[config.mk]
export PLATFORM = asap7
export DESIGN_NAME = bus_host_arbiter_flat
export DESIGN_NICKNAME = d
export VERILOG_FILES = /design/src/rtl/bus_host_arbiter_pkg.sv /design/src/rtl/bus_host_arbiter_if.sv /design/src/rtl/bus_host_arbiter_id_fifo.sv /design/src/rtl/bus_host_arbiter.sv /design/src/flat_wrapper.sv
export SDC_FILE = /design/constraint.sdc
export NUM_CORES = 1
export LEC_CHECK = 0
export ABC_CLOCK_PERIOD_IN_PS = 750
export BUFFER_PORTS_ARGS = -buffer_cell BUFx2_ASAP7_75t_R
export CAP_MARGIN = 30
export CORE_ASPECT_RATIO = 1.2
export CORE_UTILIZATION = 28
export CORNER = WC
export CTS_BUF_LIST = BUFx16f_ASAP7_75t_R
export DETAILED_ROUTE_END_ITERATION = 10
export PLACE_DENSITY = 0.82
export REMOVE_ABC_BUFFERS = 1
export SYNTH_ARGS = -nofsm -noshare
export SYNTH_HDL_FRONTEND = slang
export SYNTH_SLANG_ARGS = --single-unit
[constraint.sdc]
# times in ps, capacitances in fF
create_clock -name clk_i -period 750 [get_ports clk_i]
set_input_delay 150 -clock clk_i [delete_from_list [all_inputs] [get_ports clk_i]]
set_output_delay 150 -clock clk_i [all_outputs]
set_load 5 [all_outputs]
[src/rtl/bus_host_arbiter_pkg.sv]
// Shared types and width helpers for the bus host arbiter and its ID FIFO.
package bus_arb_pkg;

    localparam int unsigned NrHostsDefault = 2;

    // Index width that stays at least one bit wide for single-entry ranges.
    function automatic int unsigned idx_width(input int unsigned n);
        return (n > 1) ? $clog2(n) : 1;
    endfunction

    localparam int unsigned HostIdxW = idx_width(NrHostsDefault);

    typedef logic [HostIdxW-1:0] host_idx_t;

    typedef enum logic {
        ARB_FREE   = 1'b0,
        ARB_LOCKED = 1'b1
    } arb_state_e;

endpackage

[src/rtl/bus_host_arbiter_if.sv]
// Host-side and device-side bus signals of the arbiter, bundled per direction.
interface bus_host_arbiter_if #(
    parameter int unsigned NrHosts      = 2,
    parameter int unsigned DataWidth    = 32,
    parameter int unsigned AddressWidth = 32
);

    logic                      host_req_i    [NrHosts];
    logic                      host_gnt_o    [NrHosts];
    logic [AddressWidth-1:0]   host_addr_i   [NrHosts];
    logic                      host_we_i     [NrHosts];
    logic [DataWidth/8-1:0]    host_be_i     [NrHosts];
    logic [DataWidth-1:0]      host_wdata_i  [NrHosts];
    logic                      host_rvalid_o [NrHosts];
    logic [DataWidth-1:0]      host_rdata_o  [NrHosts];
    logic                      host_err_o    [NrHosts];

    logic                      dev_req_o;
    logic                      dev_gnt_i;
    logic [AddressWidth-1:0]   dev_addr_o;
    logic                      dev_we_o;
    logic [DataWidth/8-1:0]    dev_be_o;
    logic [DataWidth-1:0]      dev_wdata_o;
    logic                      dev_rvalid_i;
    logic [DataWidth-1:0]      dev_rdata_i;
    logic                      dev_err_i;

    modport slave (
        input  host_req_i, host_addr_i, host_we_i, host_be_i, host_wdata_i,
        output host_gnt_o, host_rvalid_o, host_rdata_o, host_err_o,
        output dev_req_o, dev_addr_o, dev_we_o, dev_be_o, dev_wdata_o,
        input  dev_gnt_i, dev_rvalid_i, dev_rdata_i, dev_err_i
    );

    modport master (
        output host_req_i, host_addr_i, host_we_i, host_be_i, host_wdata_i,
        input  host_gnt_o, host_rvalid_o, host_rdata_o, host_err_o,
        input  dev_req_o, dev_addr_o, dev_we_o, dev_be_o, dev_wdata_o,
        output dev_gnt_i, dev_rvalid_i, dev_rdata_i, dev_err_i
    );

endinterface

[src/rtl/bus_host_arbiter_id_fifo.sv]
// In-order FIFO of granted host indices; the head names the owner of the next response.
module bus_arb_id_fifo
    import bus_arb_pkg::*;
#(
    parameter int unsigned Depth = 2,
    parameter int unsigned Width = HostIdxW
) (
    input  logic             clk_i,
    input  logic             rst_ni,
    input  logic             push_i,
    input  logic             pop_i,
    input  logic [Width-1:0] data_i,
    output logic [Width-1:0] head_o,
    output logic             full_o,
    output logic             empty_o
);

    localparam int unsigned     PtrW     = idx_width(Depth);
    localparam int unsigned     CntW     = $clog2(Depth + 1);
    localparam logic [PtrW-1:0] LastPtr  = PtrW'(Depth - 1);
    localparam logic [CntW-1:0] DepthCnt = CntW'(Depth);

    logic [Width-1:0] r_mem [Depth];
    logic [PtrW-1:0]  r_wr_ptr;
    logic [PtrW-1:0]  r_rd_ptr;
    logic [CntW-1:0]  r_count;
    logic             w_push;
    logic             w_pop;

    assign full_o  = (r_count == DepthCnt);
    assign empty_o = (r_count == '0);
    assign head_o  = r_mem[r_rd_ptr];

    // Overflow and underflow requests are ignored so the pointers never corrupt.
    assign w_push = push_i & ~full_o;
    assign w_pop  = pop_i & ~empty_o;

    always_ff @(posedge clk_i) begin
        if (w_push) begin
            r_mem[r_wr_ptr] <= data_i;
        end
    end

    always_ff @(posedge clk_i or negedge rst_ni) begin
        if (!rst_ni) begin
            r_wr_ptr <= '0;
            r_rd_ptr <= '0;
            r_count  <= '0;
        end else begin
            if (w_push) begin
                r_wr_ptr <= (r_wr_ptr == LastPtr) ? '0 : r_wr_ptr + 1'b1;
            end
            if (w_pop) begin
                r_rd_ptr <= (r_rd_ptr == LastPtr) ? '0 : r_rd_ptr + 1'b1;
            end
            case ({w_push, w_pop})
                2'b10:   r_count <= r_count + 1'b1;
                2'b01:   r_count <= r_count - 1'b1;
                default: r_count <= r_count;
            endcase
        end
    end

endmodule

[src/rtl/bus_host_arbiter.sv]
// Round-robin arbiter sharing one bus host port among several hosts; responses are
// routed back in order through an ID FIFO.
module bus_host_arbiter
    import bus_arb_pkg::*;
#(
    parameter int unsigned NrHosts        = 2,
    parameter int unsigned DataWidth      = 32,
    parameter int unsigned AddressWidth   = 32,
    parameter int unsigned MaxOutstanding = 2
) (
    input  logic              clk_i,
    input  logic              rst_ni,
    bus_host_arbiter_if.slave bus
);

    localparam int unsigned IdxW = idx_width(NrHosts);

    typedef logic [IdxW-1:0] idx_t;

    localparam idx_t LastIdx = idx_t'(NrHosts - 1);

    arb_state_e  r_state;
    arb_state_e  w_state_nxt;
    idx_t        r_prio;
    idx_t        w_prio_nxt;
    idx_t        r_lock_idx;
    idx_t        w_lock_idx_nxt;
    idx_t        w_rr_sel;
    idx_t        w_cand;
    idx_t        w_sel;
    idx_t        w_fld;
    idx_t        w_head;
    int unsigned w_pos;
    logic        w_any_req;
    logic        w_lock_hold;
    logic        w_req;
    logic        w_grant;
    logic        w_resp;
    logic        w_full;
    logic        w_empty;

    // Scan from the highest offset down so the lowest offset from r_prio wins.
    always_comb begin : rr_scan
        w_any_req = 1'b0;
        w_rr_sel  = '0;
        w_cand    = '0;
        w_pos     = 0;
        for (int unsigned h = 0; h < NrHosts; h++) begin
            w_any_req = w_any_req | bus.host_req_i[idx_t'(h)];
        end
        for (int unsigned k = NrHosts; k > 0; k--) begin
            w_pos = 32'(r_prio) + k - 1;
            if (w_pos >= NrHosts) begin
                w_pos = w_pos - NrHosts;
            end
            w_cand = idx_t'(w_pos);
            if (bus.host_req_i[w_cand]) begin
                w_rr_sel = w_cand;
            end
        end
    end

    // A stalled request keeps its host until granted, unless that host withdraws.
    assign w_lock_hold = (r_state == ARB_LOCKED) && bus.host_req_i[r_lock_idx];
    assign w_sel       = w_lock_hold ? r_lock_idx : w_rr_sel;

    assign w_req   = rst_ni & w_any_req & ~w_full;
    assign w_grant = w_req & bus.dev_gnt_i;
    assign w_resp  = rst_ni & bus.dev_rvalid_i & ~w_empty;
    assign w_fld   = w_req ? w_sel : '0;

    always_comb begin : out_mux
        for (int unsigned h = 0; h < NrHosts; h++) begin
            bus.host_gnt_o[idx_t'(h)]    = w_grant && (w_sel == idx_t'(h));
            bus.host_rvalid_o[idx_t'(h)] = w_resp && (w_head == idx_t'(h));
            bus.host_rdata_o[idx_t'(h)]  = bus.dev_rdata_i;
            bus.host_err_o[idx_t'(h)]    = bus.dev_err_i;
        end
        bus.dev_req_o   = w_req;
        bus.dev_addr_o  = bus.host_addr_i[w_fld];
        bus.dev_we_o    = bus.host_we_i[w_fld];
        bus.dev_be_o    = bus.host_be_i[w_fld];
        bus.dev_wdata_o = bus.host_wdata_i[w_fld];
    end

    always_comb begin : arb_fsm
        w_state_nxt    = ARB_FREE;
        w_lock_idx_nxt = r_lock_idx;
        w_prio_nxt     = r_prio;
        if (w_req && !bus.dev_gnt_i) begin
            w_state_nxt    = ARB_LOCKED;
            w_lock_idx_nxt = w_sel;
        end
        if (w_grant) begin
            w_prio_nxt = (w_sel == LastIdx) ? '0 : w_sel + 1'b1;
        end
    end

    always_ff @(posedge clk_i or negedge rst_ni) begin
        if (!rst_ni) begin
            r_state    <= ARB_FREE;
            r_lock_idx <= '0;
            r_prio     <= '0;
        end else begin
            r_state    <= w_state_nxt;
            r_lock_idx <= w_lock_idx_nxt;
            r_prio     <= w_prio_nxt;
        end
    end

    bus_arb_id_fifo #(
        .Depth (MaxOutstanding),
        .Width (IdxW)
    ) u_id_fifo (
        .clk_i   (clk_i),
        .rst_ni  (rst_ni),
        .push_i  (w_grant),
        .pop_i   (w_resp),
        .data_i  (w_sel),
        .head_o  (w_head),
        .full_o  (w_full),
        .empty_o (w_empty)
    );

endmodule

[src/flat_wrapper.sv]
// flat-port wrapper written by rule: the top's interface ports become plain ports
module bus_host_arbiter_flat import bus_arb_pkg::*;
#(
    parameter int unsigned NrHosts        = 2,
    parameter int unsigned DataWidth      = 32,
    parameter int unsigned AddressWidth   = 32,
    parameter int unsigned MaxOutstanding = 2
)
  (clk_i, rst_ni, bus_host_req_i, bus_host_addr_i, bus_host_we_i, bus_host_be_i, bus_host_wdata_i, bus_host_gnt_o, bus_host_rvalid_o, bus_host_rdata_o, bus_host_err_o, bus_dev_req_o, bus_dev_addr_o, bus_dev_we_o, bus_dev_be_o, bus_dev_wdata_o, bus_dev_gnt_i, bus_dev_rvalid_i, bus_dev_rdata_i, bus_dev_err_i);
  bus_host_arbiter_if #(.NrHosts(NrHosts), .DataWidth(DataWidth), .AddressWidth(AddressWidth)) bus_i ();
  input  logic clk_i;
  input  logic rst_ni;
  input wire logic [$bits(bus_i.host_req_i)-1:0] bus_host_req_i;
  input wire logic [$bits(bus_i.host_addr_i)-1:0] bus_host_addr_i;
  input wire logic [$bits(bus_i.host_we_i)-1:0] bus_host_we_i;
  input wire logic [$bits(bus_i.host_be_i)-1:0] bus_host_be_i;
  input wire logic [$bits(bus_i.host_wdata_i)-1:0] bus_host_wdata_i;
  output wire logic [$bits(bus_i.host_gnt_o)-1:0] bus_host_gnt_o;
  output wire logic [$bits(bus_i.host_rvalid_o)-1:0] bus_host_rvalid_o;
  output wire logic [$bits(bus_i.host_rdata_o)-1:0] bus_host_rdata_o;
  output wire logic [$bits(bus_i.host_err_o)-1:0] bus_host_err_o;
  output wire logic [$bits(bus_i.dev_req_o)-1:0] bus_dev_req_o;
  output wire logic [$bits(bus_i.dev_addr_o)-1:0] bus_dev_addr_o;
  output wire logic [$bits(bus_i.dev_we_o)-1:0] bus_dev_we_o;
  output wire logic [$bits(bus_i.dev_be_o)-1:0] bus_dev_be_o;
  output wire logic [$bits(bus_i.dev_wdata_o)-1:0] bus_dev_wdata_o;
  input wire logic [$bits(bus_i.dev_gnt_i)-1:0] bus_dev_gnt_i;
  input wire logic [$bits(bus_i.dev_rvalid_i)-1:0] bus_dev_rvalid_i;
  input wire logic [$bits(bus_i.dev_rdata_i)-1:0] bus_dev_rdata_i;
  input wire logic [$bits(bus_i.dev_err_i)-1:0] bus_dev_err_i;
  assign bus_i.host_req_i = {>>{bus_host_req_i}};
  assign bus_i.host_addr_i = {>>{bus_host_addr_i}};
  assign bus_i.host_we_i = {>>{bus_host_we_i}};
  assign bus_i.host_be_i = {>>{bus_host_be_i}};
  assign bus_i.host_wdata_i = {>>{bus_host_wdata_i}};
  assign bus_host_gnt_o = {>>{bus_i.host_gnt_o}};
  assign bus_host_rvalid_o = {>>{bus_i.host_rvalid_o}};
  assign bus_host_rdata_o = {>>{bus_i.host_rdata_o}};
  assign bus_host_err_o = {>>{bus_i.host_err_o}};
  assign bus_dev_req_o = bus_i.dev_req_o;
  assign bus_dev_addr_o = bus_i.dev_addr_o;
  assign bus_dev_we_o = bus_i.dev_we_o;
  assign bus_dev_be_o = bus_i.dev_be_o;
  assign bus_dev_wdata_o = bus_i.dev_wdata_o;
  assign bus_i.dev_gnt_i = bus_dev_gnt_i;
  assign bus_i.dev_rvalid_i = bus_dev_rvalid_i;
  assign bus_i.dev_rdata_i = bus_dev_rdata_i;
  assign bus_i.dev_err_i = bus_dev_err_i;
  bus_host_arbiter #(.NrHosts(NrHosts), .DataWidth(DataWidth), .AddressWidth(AddressWidth), .MaxOutstanding(MaxOutstanding)) u_core (.clk_i(clk_i), .rst_ni(rst_ni), .bus(bus_i));
endmodule
==> results of run 1 <==
layout by cell type, fill, tap and decap left out:
master       instances
INVx2                1
AND2x2               7
AOI211x1             1
OR2x2                1
BUFx16f              3
BUFx3                1
XNOR2x2              4
OA21x2               3
DFFASRHQNx1          7
AND4x1               1
OA211x2             72
INVx1                8
OAI21x1              1
DFFHQNx1             2
NOR2x1               2
AO21x2              10
AO21x1              64
BUFx5                2
INVx3                1
BUFx2              219
NAND2x1              3
TIEHIx1              7
AOI21x1              5
final cells by class:
class	instances	share of cell area
multi-input combinational	174	0.433
timing repair buffer	222	0.390
sequential	9	0.0775
tap	82	0.0573
clock buffer	3	0.0231
inverter	9	0.0105
tie	7	0.00733
clock inverter	1	0.00105
cell families after synthesis:
family                 synth area share
AO/OA/AOI/OAI                     0.550
XOR/XNOR                         0.0218
buffers and inverters             0.275
AND/OR/NAND/NOR                  0.0421
other                           0.00148
flip-flops                        0.110
state kept, by name (all words and copies together) (netlist names):
signal and flops:
u_core.u_id_fifo.r_wr_ptr 1, u_core.r_prio 1, u_core.r_state 1, u_core.u_id_fifo.r_mem 2, u_core.u_id_fifo.r_rd_ptr 1, u_core.u_id_fifo.r_count 2, u_core.r_lock_idx 1
per-stage QoR:
stage	TNS, ps	hold slack, ps	utilization
2_1_floorplan	-12139	96.5	-
3_3_place_gp	0	99.6	0.396
3_5_place_dp	0	101	0.396
4_1_cts	0	102	0.406
5_1_grt	0	107	0.406
6_report	0	102	0.406
power breakdown:
| group | internal, uW | switching [uW] |
|---|---|---|
| sequential | 18.6 | 5.36 |
| clock | 21.7 | 5.88 |
| combinational | 50.0 | 66.1 |
worst max-delay path by stage:
stage / start / end / slack, ps
2_1_floorplan: bus_host_req_i[1] / bus_dev_be_o[0] / -179
3_3_place_gp: rst_ni / bus_dev_wdata_o[27] / 66
3_5_place_dp: rst_ni / bus_dev_be_o[0] / 57
4_1_cts: rst_ni / bus_dev_be_o[0] / 57
5_1_grt: rst_ni / bus_dev_wdata_o[27] / 36
6_report: rst_ni / bus_dev_wdata_o[27] / 44
layer usage:
layer  wire, um  share of wire
M2          351           0.23
M3          426           0.28
M5          319           0.21
M7            1        0.00065
M6           46          0.030
M4          401           0.26
worst max-delay path, cell delays in order:
cell and delay, ps:
BUFx2 46, OA211x2 85, BUFx2 78, OA211x2 93, AO21x2 40, BUFx2 43
==> flow_metrics.env, run 1 <==
export IMPL_place_area_um2=40.7
export IMPL_core_area_um2=103
export IMPL_maxCapViolCount=0
export IMPL_grtUsagem4=0.130
export IMPL_dieHeight_um=13.2
export IMPL_design_area_um2=41.7
export IMPL_finalPower_uw=168
export IMPL_clk_latency_ps=48
export IMPL_start_util=0.287
export IMPL_drive_gt1_frac=0.762
export IMPL_slew_headroom=0.457
export IMPL_required_ps=600
export IMPL_ctsRootBufferMaster="BUFx16f"
export IMPL_place_congestion=0.583
export IMPL_clkTransAtPathRegs_ps=11
export IMPL_io_buffers=217
export IMPL_synth_top_area_frac=0.285
export IMPL_rr_worst_depth=4
export IMPL_design_die_area_um2=150
export IMPL_vias_per_cell=6.98
export IMPL_multi_input_area_um2=18.1
export IMPL_syn2layout_area_growth_pct=41.7
export IMPL_hold_violations=0
export IMPL_skew_ps=1.22
export IMPL_instances_no_fill=507
export IMPL_fillers=531
export IMPL_rows=41
export IMPL_numCtsBuffers=3
export IMPL_routedWlPerCell_um=3.05
export IMPL_finalMaxSlewViolations=0
export IMPL_clock_fmax_mhz=1420
export IMPL_yosys_top_cells_area="OA211x2, BUFx2, AO21x1"
export IMPL_cts_htree_levels=1
export IMPL_synthTopCellsByCount="BUFx2, OA211x2, AO21x1, AO21x2, INVx1"
export IMPL_p_per_area_nw_per_um2=4030
export IMPL_seqCellArea_um2=3.24
export IMPL_top_usage_layer="M2"
export IMPL_run_status="finished clean"
export IMPL_cts_sinks=9
export IMPL_drt_pass1_iter_count=4
export IMPL_grt_pass1_vias=3375
export IMPL_ir_drop_mv=1.26
export IMPL_grt_pass1_wl_mm=2.04
export IMPL_grt_total_usage=0.114
export IMPL_place_inst=503
export IMPL_drt_total_wl_mm=1.55
export IMPL_antenna_left=0
export IMPL_end_kind="primary output"
export IMPL_io_pin_count=317
export IMPL_ys_seq_area_frac=0.110
export IMPL_dp_hpwl_mm=1.33
export IMPL_grt_max_degree=70
export IMPL_p_leak_uw=0.514
export IMPL_setup_slack_ps=43.8
export IMPL_drc=0
export IMPL_rsz0062_at_grt="false"
export IMPL_syn_cell_area_um2=29.5
export IMPL_place_ws_ps=56.9
export IMPL_yosysWarnings=1
export IMPL_crit_path_max_fanout=38
export IMPL_arrival_ps=556
export IMPL_min_path_type="register to register"
export IMPL_min_path_cells=2
export IMPL_via_count=3538
export IMPL_max_slew_worst_pin_slew_ps=174
export IMPL_r2r_end="u_core.r_lock_idx$_DFFE_PN0P_"
export IMPL_ff2ff_setup_slack_ps=394
export IMPL_drtIter0Drc=90
export IMPL_cts_setup_buffers=0
export IMPL_yosysTopAreaCell="OA211x2"
export IMPL_final_min_clock_period_ps=706
export IMPL_syn_instance_count=291
export IMPL_min_delay_start="u_core.u_id_fifo.r_mem[0]$_DFFE_PP_"
export IMPL_grtUsagem2=0.169
export IMPL_use_m3=0.134
export IMPL_cts_repair_resized=0
export IMPL_die_w_um=11.4
export IMPL_fin_crit_sh=0.942
export IMPL_cts_tree="done"
export IMPL_fin_nets=603
export IMPL_hold_buffers=0
export IMPL_grt_ovfl_total=0
export IMPL_synth_area_per_cell_um2=0.101
export IMPL_synth_seq_cells=9
export IMPL_ys_types=22
export IMPL_critical_path_startpoint_type="input port"
export IMPL_holdPathEnd="u_core.u_id_fifo.r_mem[0]$_DFFE_PP_"
export IMPL_antenna_cells=0
export IMPL_critical_path_class="input port to primary output"
export IMPL_clock_path_buffers=2
export IMPL_async_flop_share=0.778
export IMPL_synthFlopType="DFFASRHQNx1"
export IMPL_finalSetupViolCount=0
export IMPL_synth_most_common_cell="BUFx2"
export IMPL_r2r_start="u_core.r_state$_DFF_PN0_"
(Power assumes the default switching activity.)
==> run 2: changes to the inputs <==
- PLACE_DENSITY: 0.82 -> 0.81
- SYNTH_HIERARCHICAL: unset -> 1
- SYNTH_MINIMUM_KEEP_SIZE: unset -> 0
==> run 2 against run 1 <==
Against the previous run:
- setup slack gained 6.7 ps
- flip-flop and latch count is the same
- sequential share of layout area shrank 0.064 points
- global-route usage shrank 0.48 points
- clock skew grew 0.19 ps
- hold slack lost 9.1 ps
- via count shrank 0.25%
- core utilization shrank 1.5 points
- wire length shrank 3.5%
- synthesized area grew 3.7%
- largest power group unchanged
==> flow_metrics.env, run 2 <==
export IMPL_run_status="finished clean"
export IMPL_drt_pass1_iter_count=5
export IMPL_die_w_um=11.5
export IMPL_synthFlopType="DFFASRHQNx1"
export IMPL_critical_path_class="register to primary output"
export IMPL_design_die_area_um2=155
export IMPL_drc=0
export IMPL_end_kind="primary output"
export IMPL_io_pin_count=317
export IMPL_r2r_end="u_core/u_id_fifo/r_count[0]$_DFFE_PN0P_"
export IMPL_hold_violations=0
export IMPL_path_depth=8
export IMPL_worst_path_buf_inv=4
export IMPL_final_cell_mix="BUFx2, OA211x2, AO21x1, INVx1, AO21x2"
export IMPL_clk_latency_ps=48
export IMPL_place_congestion=0.570
export IMPL_yosysTopAreaCell="OA211x2"
export IMPL_drive_gt1_frac=0.749
export IMPL_skew_ps=1.41
export IMPL_dp_hpwl_mm=1.26
export IMPL_maxCapViolCount=0
export IMPL_seqPwrFrac=0.136
export IMPL_synth_most_common_cell="BUFx2"
export IMPL_cp_top_family="buffers and inverters"
export IMPL_antenna_cells=0
export IMPL_dieHeight_um=13.4
export IMPL_r2r_start="u_core/u_id_fifo/r_count[1]$_DFFE_PN0P_"
export IMPL_max_slew_worst_pin_slew_ps=278
export IMPL_yosysWarnings=34
export IMPL_design_area_um2=42.1
export IMPL_p_per_area_nw_per_um2=4020
export IMPL_layout_commonest_cell="BUFx2"
export IMPL_hold_buffers=0
export IMPL_switching_share=0.460
export IMPL_combPwrFrac=0.701
export IMPL_setup_slack_ps=50.5
export IMPL_arrival_ps=550
export IMPL_grt_max_degree=71
export IMPL_cts_sinks=9
export IMPL_async_flop_share=0.778
export IMPL_required_ps=600
export IMPL_cts_htree_levels=1
export IMPL_clock_fmax_mhz=1430
export IMPL_finalMaxSlewViolations=0
export IMPL_finalSetupViolCount=0
export IMPL_crit_chain="INVx2 -> AND2x4 -> INVx2 -> AND3x2 -> OAI21x1 -> BUFx3 -> AO21x2 -> BUFx2"
export IMPL_top_regs="u_core/u_id_fifo/r_count: 2 flops, u_core/u_id_fifo/r_mem: 2 flops"
export IMPL_finalPower_uw=169
export IMPL_crit_path_max_fanout=69
export IMPL_core_area_um2=108
export IMPL_place_area_um2=41.1
export IMPL_ys_seq_area_frac=0.106
export IMPL_fillers=544
export IMPL_rows=42
export IMPL_vias_per_cell=6.81
export IMPL_netSwitchingPower_uw=77.8
export IMPL_p_leak_uw=0.521
export IMPL_fin_crit_sh=0.933
export IMPL_finalSetupTns_ps=0
export IMPL_synth_top_area_frac=0.267
export IMPL_clkPwrFrac=0.163
export IMPL_numCtsBuffers=3
export IMPL_grt_total_usage=0.109
export IMPL_routedWlPerCell_um=2.88
export IMPL_clkTransAtPathRegs_ps=11
export IMPL_grt_pass1_vias=3399
export IMPL_synth_area_per_cell_um2=0.101
export IMPL_syn2layout_area_growth_pct=37.7
export IMPL_ys_types=27
export IMPL_syn_cell_area_um2=30.6
export IMPL_fin_nets=612
export IMPL_via_count=3529
export IMPL_clock_path_buffers=2
export IMPL_antenna_left=0
export IMPL_yosys_top_cells_area="OA211x2, BUFx2, AO21x1"
export IMPL_ctsRootBufferMaster="BUFx16f"
export IMPL_whs_ps=92.6
export IMPL_internal_power_uw=90.8
export IMPL_rr_worst_depth=10
export IMPL_cts_repair_resized=0
export IMPL_rsz0062_at_grt="false"
export IMPL_cp_slowest_cell="DFFASRHQNx1"
export IMPL_startpoint="u_core/u_id_fifo/r_count[1]$_DFFE_PN0P_"
export IMPL_io_buffers=217
export IMPL_final_min_clock_period_ps=700
export IMPL_grt_ovfl_total=0
export IMPL_min_path_type="register to register"
export IMPL_ff2ff_setup_slack_ps=273
export IMPL_place_ws_ps=93.0
export IMPL_crit_path_frequent_cell="INVx2"
export IMPL_ir_drop_mv=1.39
export IMPL_start_util=0.284
export IMPL_drt_total_wl_mm=1.49
export IMPL_cts_tree="done"
export IMPL_endpoint="bus_dev_wdata_o[21]"
export IMPL_grt_pass1_wl_mm=2.03
export IMPL_drtIter0Drc=84
export IMPL_synth_seq_cells=9
export IMPL_critical_path_startpoint_type="register"
export IMPL_syn_instance_count=304
export IMPL_slew_headroom=0.131
export IMPL_cts_setup_buffers=0
export IMPL_cpPeakStageDelay_ps=111
export IMPL_synthTopCellsByCount="BUFx2, OA211x2, AO21x1, BUFx3, INVx1"
run 2: changes by cell type after synthesis, sizes merged, moves of 3 or more:
cell and delta:
INV +6, AND3 +5, AOI21 -5, NAND2 +4
XNOR2 -3
run 2: how the worst min path moves through the flow:
| stage | from | end | slack [ps] | cells after the start |
|---|---|---|---|---|
| 3_5_place_dp | u_core/r_prio$_DFFE_PN0P_ | u_core/r_prio$_DFFE_PN0P_ | 91 | 1 |
| 3_3_place_gp | u_core/r_prio$_DFFE_PN0P_ | u_core/r_prio$_DFFE_PN0P_ | 89 | 1 |
| 2_1_floorplan | u_core/r_prio$_DFFE_PN0P_ | u_core/r_prio$_DFFE_PN0P_ | 85 | 1 |
| 4_1_cts | u_core/r_prio$_DFFE_PN0P_ | u_core/r_prio$_DFFE_PN0P_ | 91 | 1 |
| 5_1_grt | u_core/r_prio$_DFFE_PN0P_ | u_core/r_prio$_DFFE_PN0P_ | 94 | 1 |
| 6_report | u_core/r_prio$_DFFE_PN0P_ | u_core/r_prio$_DFFE_PN0P_ | 93 | 1 |
run 2: stage by stage:
step	instances	utilization
CTS	518	0.391
global placement	514	0.381
floorplan	209	-
detailed placement	514	0.381
finish	518	0.391
global route	518	0.391
run 2: per-layer routing:
| metal | up-vias | routed length [um] | track usage |
|---|---|---|---|
| M3 | 340 | 483 | 0.153 |
| M5 | 38 | 260 | 0.107 |
| M6 | 8 | 48 | 0.0356 |
| M4 | 191 | 331 | 0.118 |
| M7 | - | 1 | 0 |
| M1 | 1281 | - | - |
| M2 | 1671 | 367 | 0.160 |
run 2: layout make-up:
| class | count | area [um2] | area share |
|---|---|---|---|
| Timing Repair Buffer | 221 | 16.2 | 0.384 |
| Sequential cell | 9 | 3.24 | 0.0769 |
| Clock inverter | 1 | 0.0437 | 0.00104 |
| Clock buffer | 3 | 0.962 | 0.0229 |
| Inverter | 15 | 0.729 | 0.0173 |
| Tap cell | 84 | 2.45 | 0.0582 |
| Multi-Input combinational cell | 178 | 18.2 | 0.432 |
| Tie cell | 7 | 0.306 | 0.00727 |
run 2: power by group through the flow:
stage	clock network [uW]	registers (uW)	logic [uW]
2_1_floorplan	0	22.4	83.9
3_3_place_gp	0	22.8	117
3_5_place_dp	0	23.1	119
4_1_cts	27.6	22.9	119
5_1_grt	28.1	23.3	123
6_report	27.6	22.9	119
run 2: kinds of logic after synthesis:
logic type	Yosys count	share of synthesized area
AO/OA/AOI/OAI	153	0.517
buffers and inverters	115	0.296
AND/OR/NAND/NOR	23	0.0682
flip-flops	9	0.106
XOR/XNOR	2	0.0105
other	2	0.00286
==> run 3: changes to the inputs <==
- CORE_ASPECT_RATIO: 1.2 -> 1.4
==> run 3 against run 2 <==
Against the previous run:
- wire length rose by 5.8%
- clock power about the same
- critical path type unchanged
- combinational power hardly changed
==> flow_metrics.env, run 3 (synthesis gave the netlist of run 2 again) <==
export IMPL_run_status="finished clean"
export IMPL_grt_pass1_wl_mm=2.10
export IMPL_via_count=3500
export IMPL_final_util=0.396
export IMPL_min_path_type="register to register"
export IMPL_fin_nets=614
export IMPL_dr_wl_m3_um=449
export IMPL_netSwitchingPower_uw=78.1
export IMPL_clock_path_buffers=2
export IMPL_hold_violations=0
export IMPL_cts_htree_levels=1
export IMPL_internal_power_uw=90.9
export IMPL_cts_sinks=9
export IMPL_critical_path_class="register to primary output"
export IMPL_drtIter0Drc=106
export IMPL_core_area_um2=107
export IMPL_cts_tree="done"
export IMPL_clkTransAtPathRegs_ps=11
export IMPL_fillers=578
export IMPL_grt_max_degree=71
export IMPL_max_slew_worst_pin_slew_ps=253
export IMPL_min_delay_start="u_core/r_prio$_DFFE_PN0P_"
export IMPL_hold_buffers=0
export IMPL_cts_repair_resized=0
export IMPL_io_pin_count=317
export IMPL_rows=45
export IMPL_rsz0062_at_grt="false"
export IMPL_grt_ovfl_total=0
export IMPL_p_leak_uw=0.522
export IMPL_finalSetupViolCount=0
export IMPL_final_cell_mix="BUFx2, OA211x2, AO21x1, INVx1, AO21x2"
export IMPL_antenna_left=0
export IMPL_design_area_um2=42.4
export IMPL_critical_path_startpoint_type="register"
export IMPL_r2r_start="u_core/u_id_fifo/r_count[1]$_DFFE_PN0P_"
export IMPL_drt_m2_wl_um=301
export IMPL_die_w_um=10.8
export IMPL_io_buffers=217
export IMPL_switching_share=0.461
export IMPL_top_regs="u_core/u_id_fifo/r_count: 2 flops, u_core/u_id_fifo/r_mem: 2 flops"
export IMPL_place_congestion=0.604
export IMPL_design_die_area_um2=156
export IMPL_layout_commonest_cell="BUFx2"
export IMPL_setup_slack_ps=49.4
export IMPL_place_inst=522
export IMPL_drive_gt1_frac=0.750
export IMPL_fin_crit_sh=0.934
export IMPL_drt_pass1_iter_count=4
export IMPL_crit_path_max_fanout=69
export IMPL_slew_headroom=0.210
export IMPL_arrival_ps=551
export IMPL_grt_pass1_vias=3413
export IMPL_maxCapViolCount=0
export IMPL_skew_ps=1.42
export IMPL_finalPower_uw=169
export IMPL_required_ps=600
export IMPL_p_per_area_nw_per_um2=4000
export IMPL_syn2layout_area_growth_pct=38.7
export IMPL_final_min_clock_period_ps=701
export IMPL_numCtsBuffers=3
export IMPL_start_util=0.286
export IMPL_ir_drop_mv=1.02
export IMPL_combPwrFrac=0.703
export IMPL_clkPwrFrac=0.162
export IMPL_ctsRootBufferMaster="BUFx16f"
export IMPL_startpoint="u_core/u_id_fifo/r_count[1]$_DFFE_PN0P_"
export IMPL_grt_total_usage=0.115
export IMPL_antenna_cells=0
export IMPL_drt_total_wl_mm=1.58
export IMPL_dp_hpwl_mm=1.38
export IMPL_clock_fmax_mhz=1430
export IMPL_cts_setup_buffers=0
export IMPL_vias_per_cell=6.65
export IMPL_dieHeight_um=14.4
export IMPL_m4RoutedLength_um=385
export IMPL_routedWlPerCell_um=3.00
export IMPL_place_area_um2=41.4
export IMPL_clk_latency_ps=48
export IMPL_place_ws_ps=98.5
export IMPL_drc=0
export IMPL_seqPwrFrac=0.135
export IMPL_instances_no_fill=526
export IMPL_end_kind="primary output"
export IMPL_finalMaxSlewViolations=0
[run 3: worst paths after layout]
kind | to | slack [ps] | depth (start not counted)
setup / recovery | bus_dev_wdata_o[17] | 49 | 8
setup reg to reg | u_core/u_id_fifo/r_count[0]$_DFFE_PN0P_ | 268 | 10
max in group asynchronous | u_core/r_lock_idx$_DFFE_PN0P_ | 626 | 1
min in group asynchronous | u_core/u_id_fifo/r_count[1]$_DFFE_PN0P_ | 107 | 1
hold reg to reg | u_core/r_prio$_DFFE_PN0P_ | 96 | 1
hold / removal | u_core/r_prio$_DFFE_PN0P_ | 96 | 1
[run 3: stage by stage]
step	TNS (ps)	hold slack, ps
after floorplan	-2112	85.2
after global placement	0	89.5
after detailed placement	0	95.0
after CTS	0	96.1
after global routing	0	98.9
final	0	95.7
[run 3: worst max-delay path, cell delays in order (launching register included)]
cell and delay, ps:
DFFASRHQNx1 111, INVx2 29, AND2x4 33, INVx2 14
AND3x2 32, BUFx3 72, OA211x2 100, AO21x2 40
BUFx2 43
[run 3: power by group through the flow]
stage               Sequential (uW)  Combinational [uW]  Clock [uW]
floorplan                      22.4                83.9           0
global placement               22.9                 118           0
detailed placement             23.1                 119           0
CTS                            23.0                 120        27.6
global route                   23.3                 124        28.2
finish                         22.9                 119        27.5
[run 3: routing by layer]
metal / global-route usage / part of all wire
M7: 0 / 0
M6: 0.0333 / 0.027
M2: 0.141 / 0.19
M3: 0.144 / 0.28
M5: 0.170 / 0.25
M4: 0.123 / 0.24
[run 3: layout make-up]
type                       instances  area, um2  area share
clock buffer                       3      0.962      0.0227
clock inverter                     1     0.0437     0.00103
inverter                          15      0.729      0.0172
multi-input combinational        178       18.2       0.429
sequential                         9       3.24      0.0764
tap                               90       2.62      0.0619
tie                                7      0.306     0.00722
timing repair buffer             223       16.3       0.384
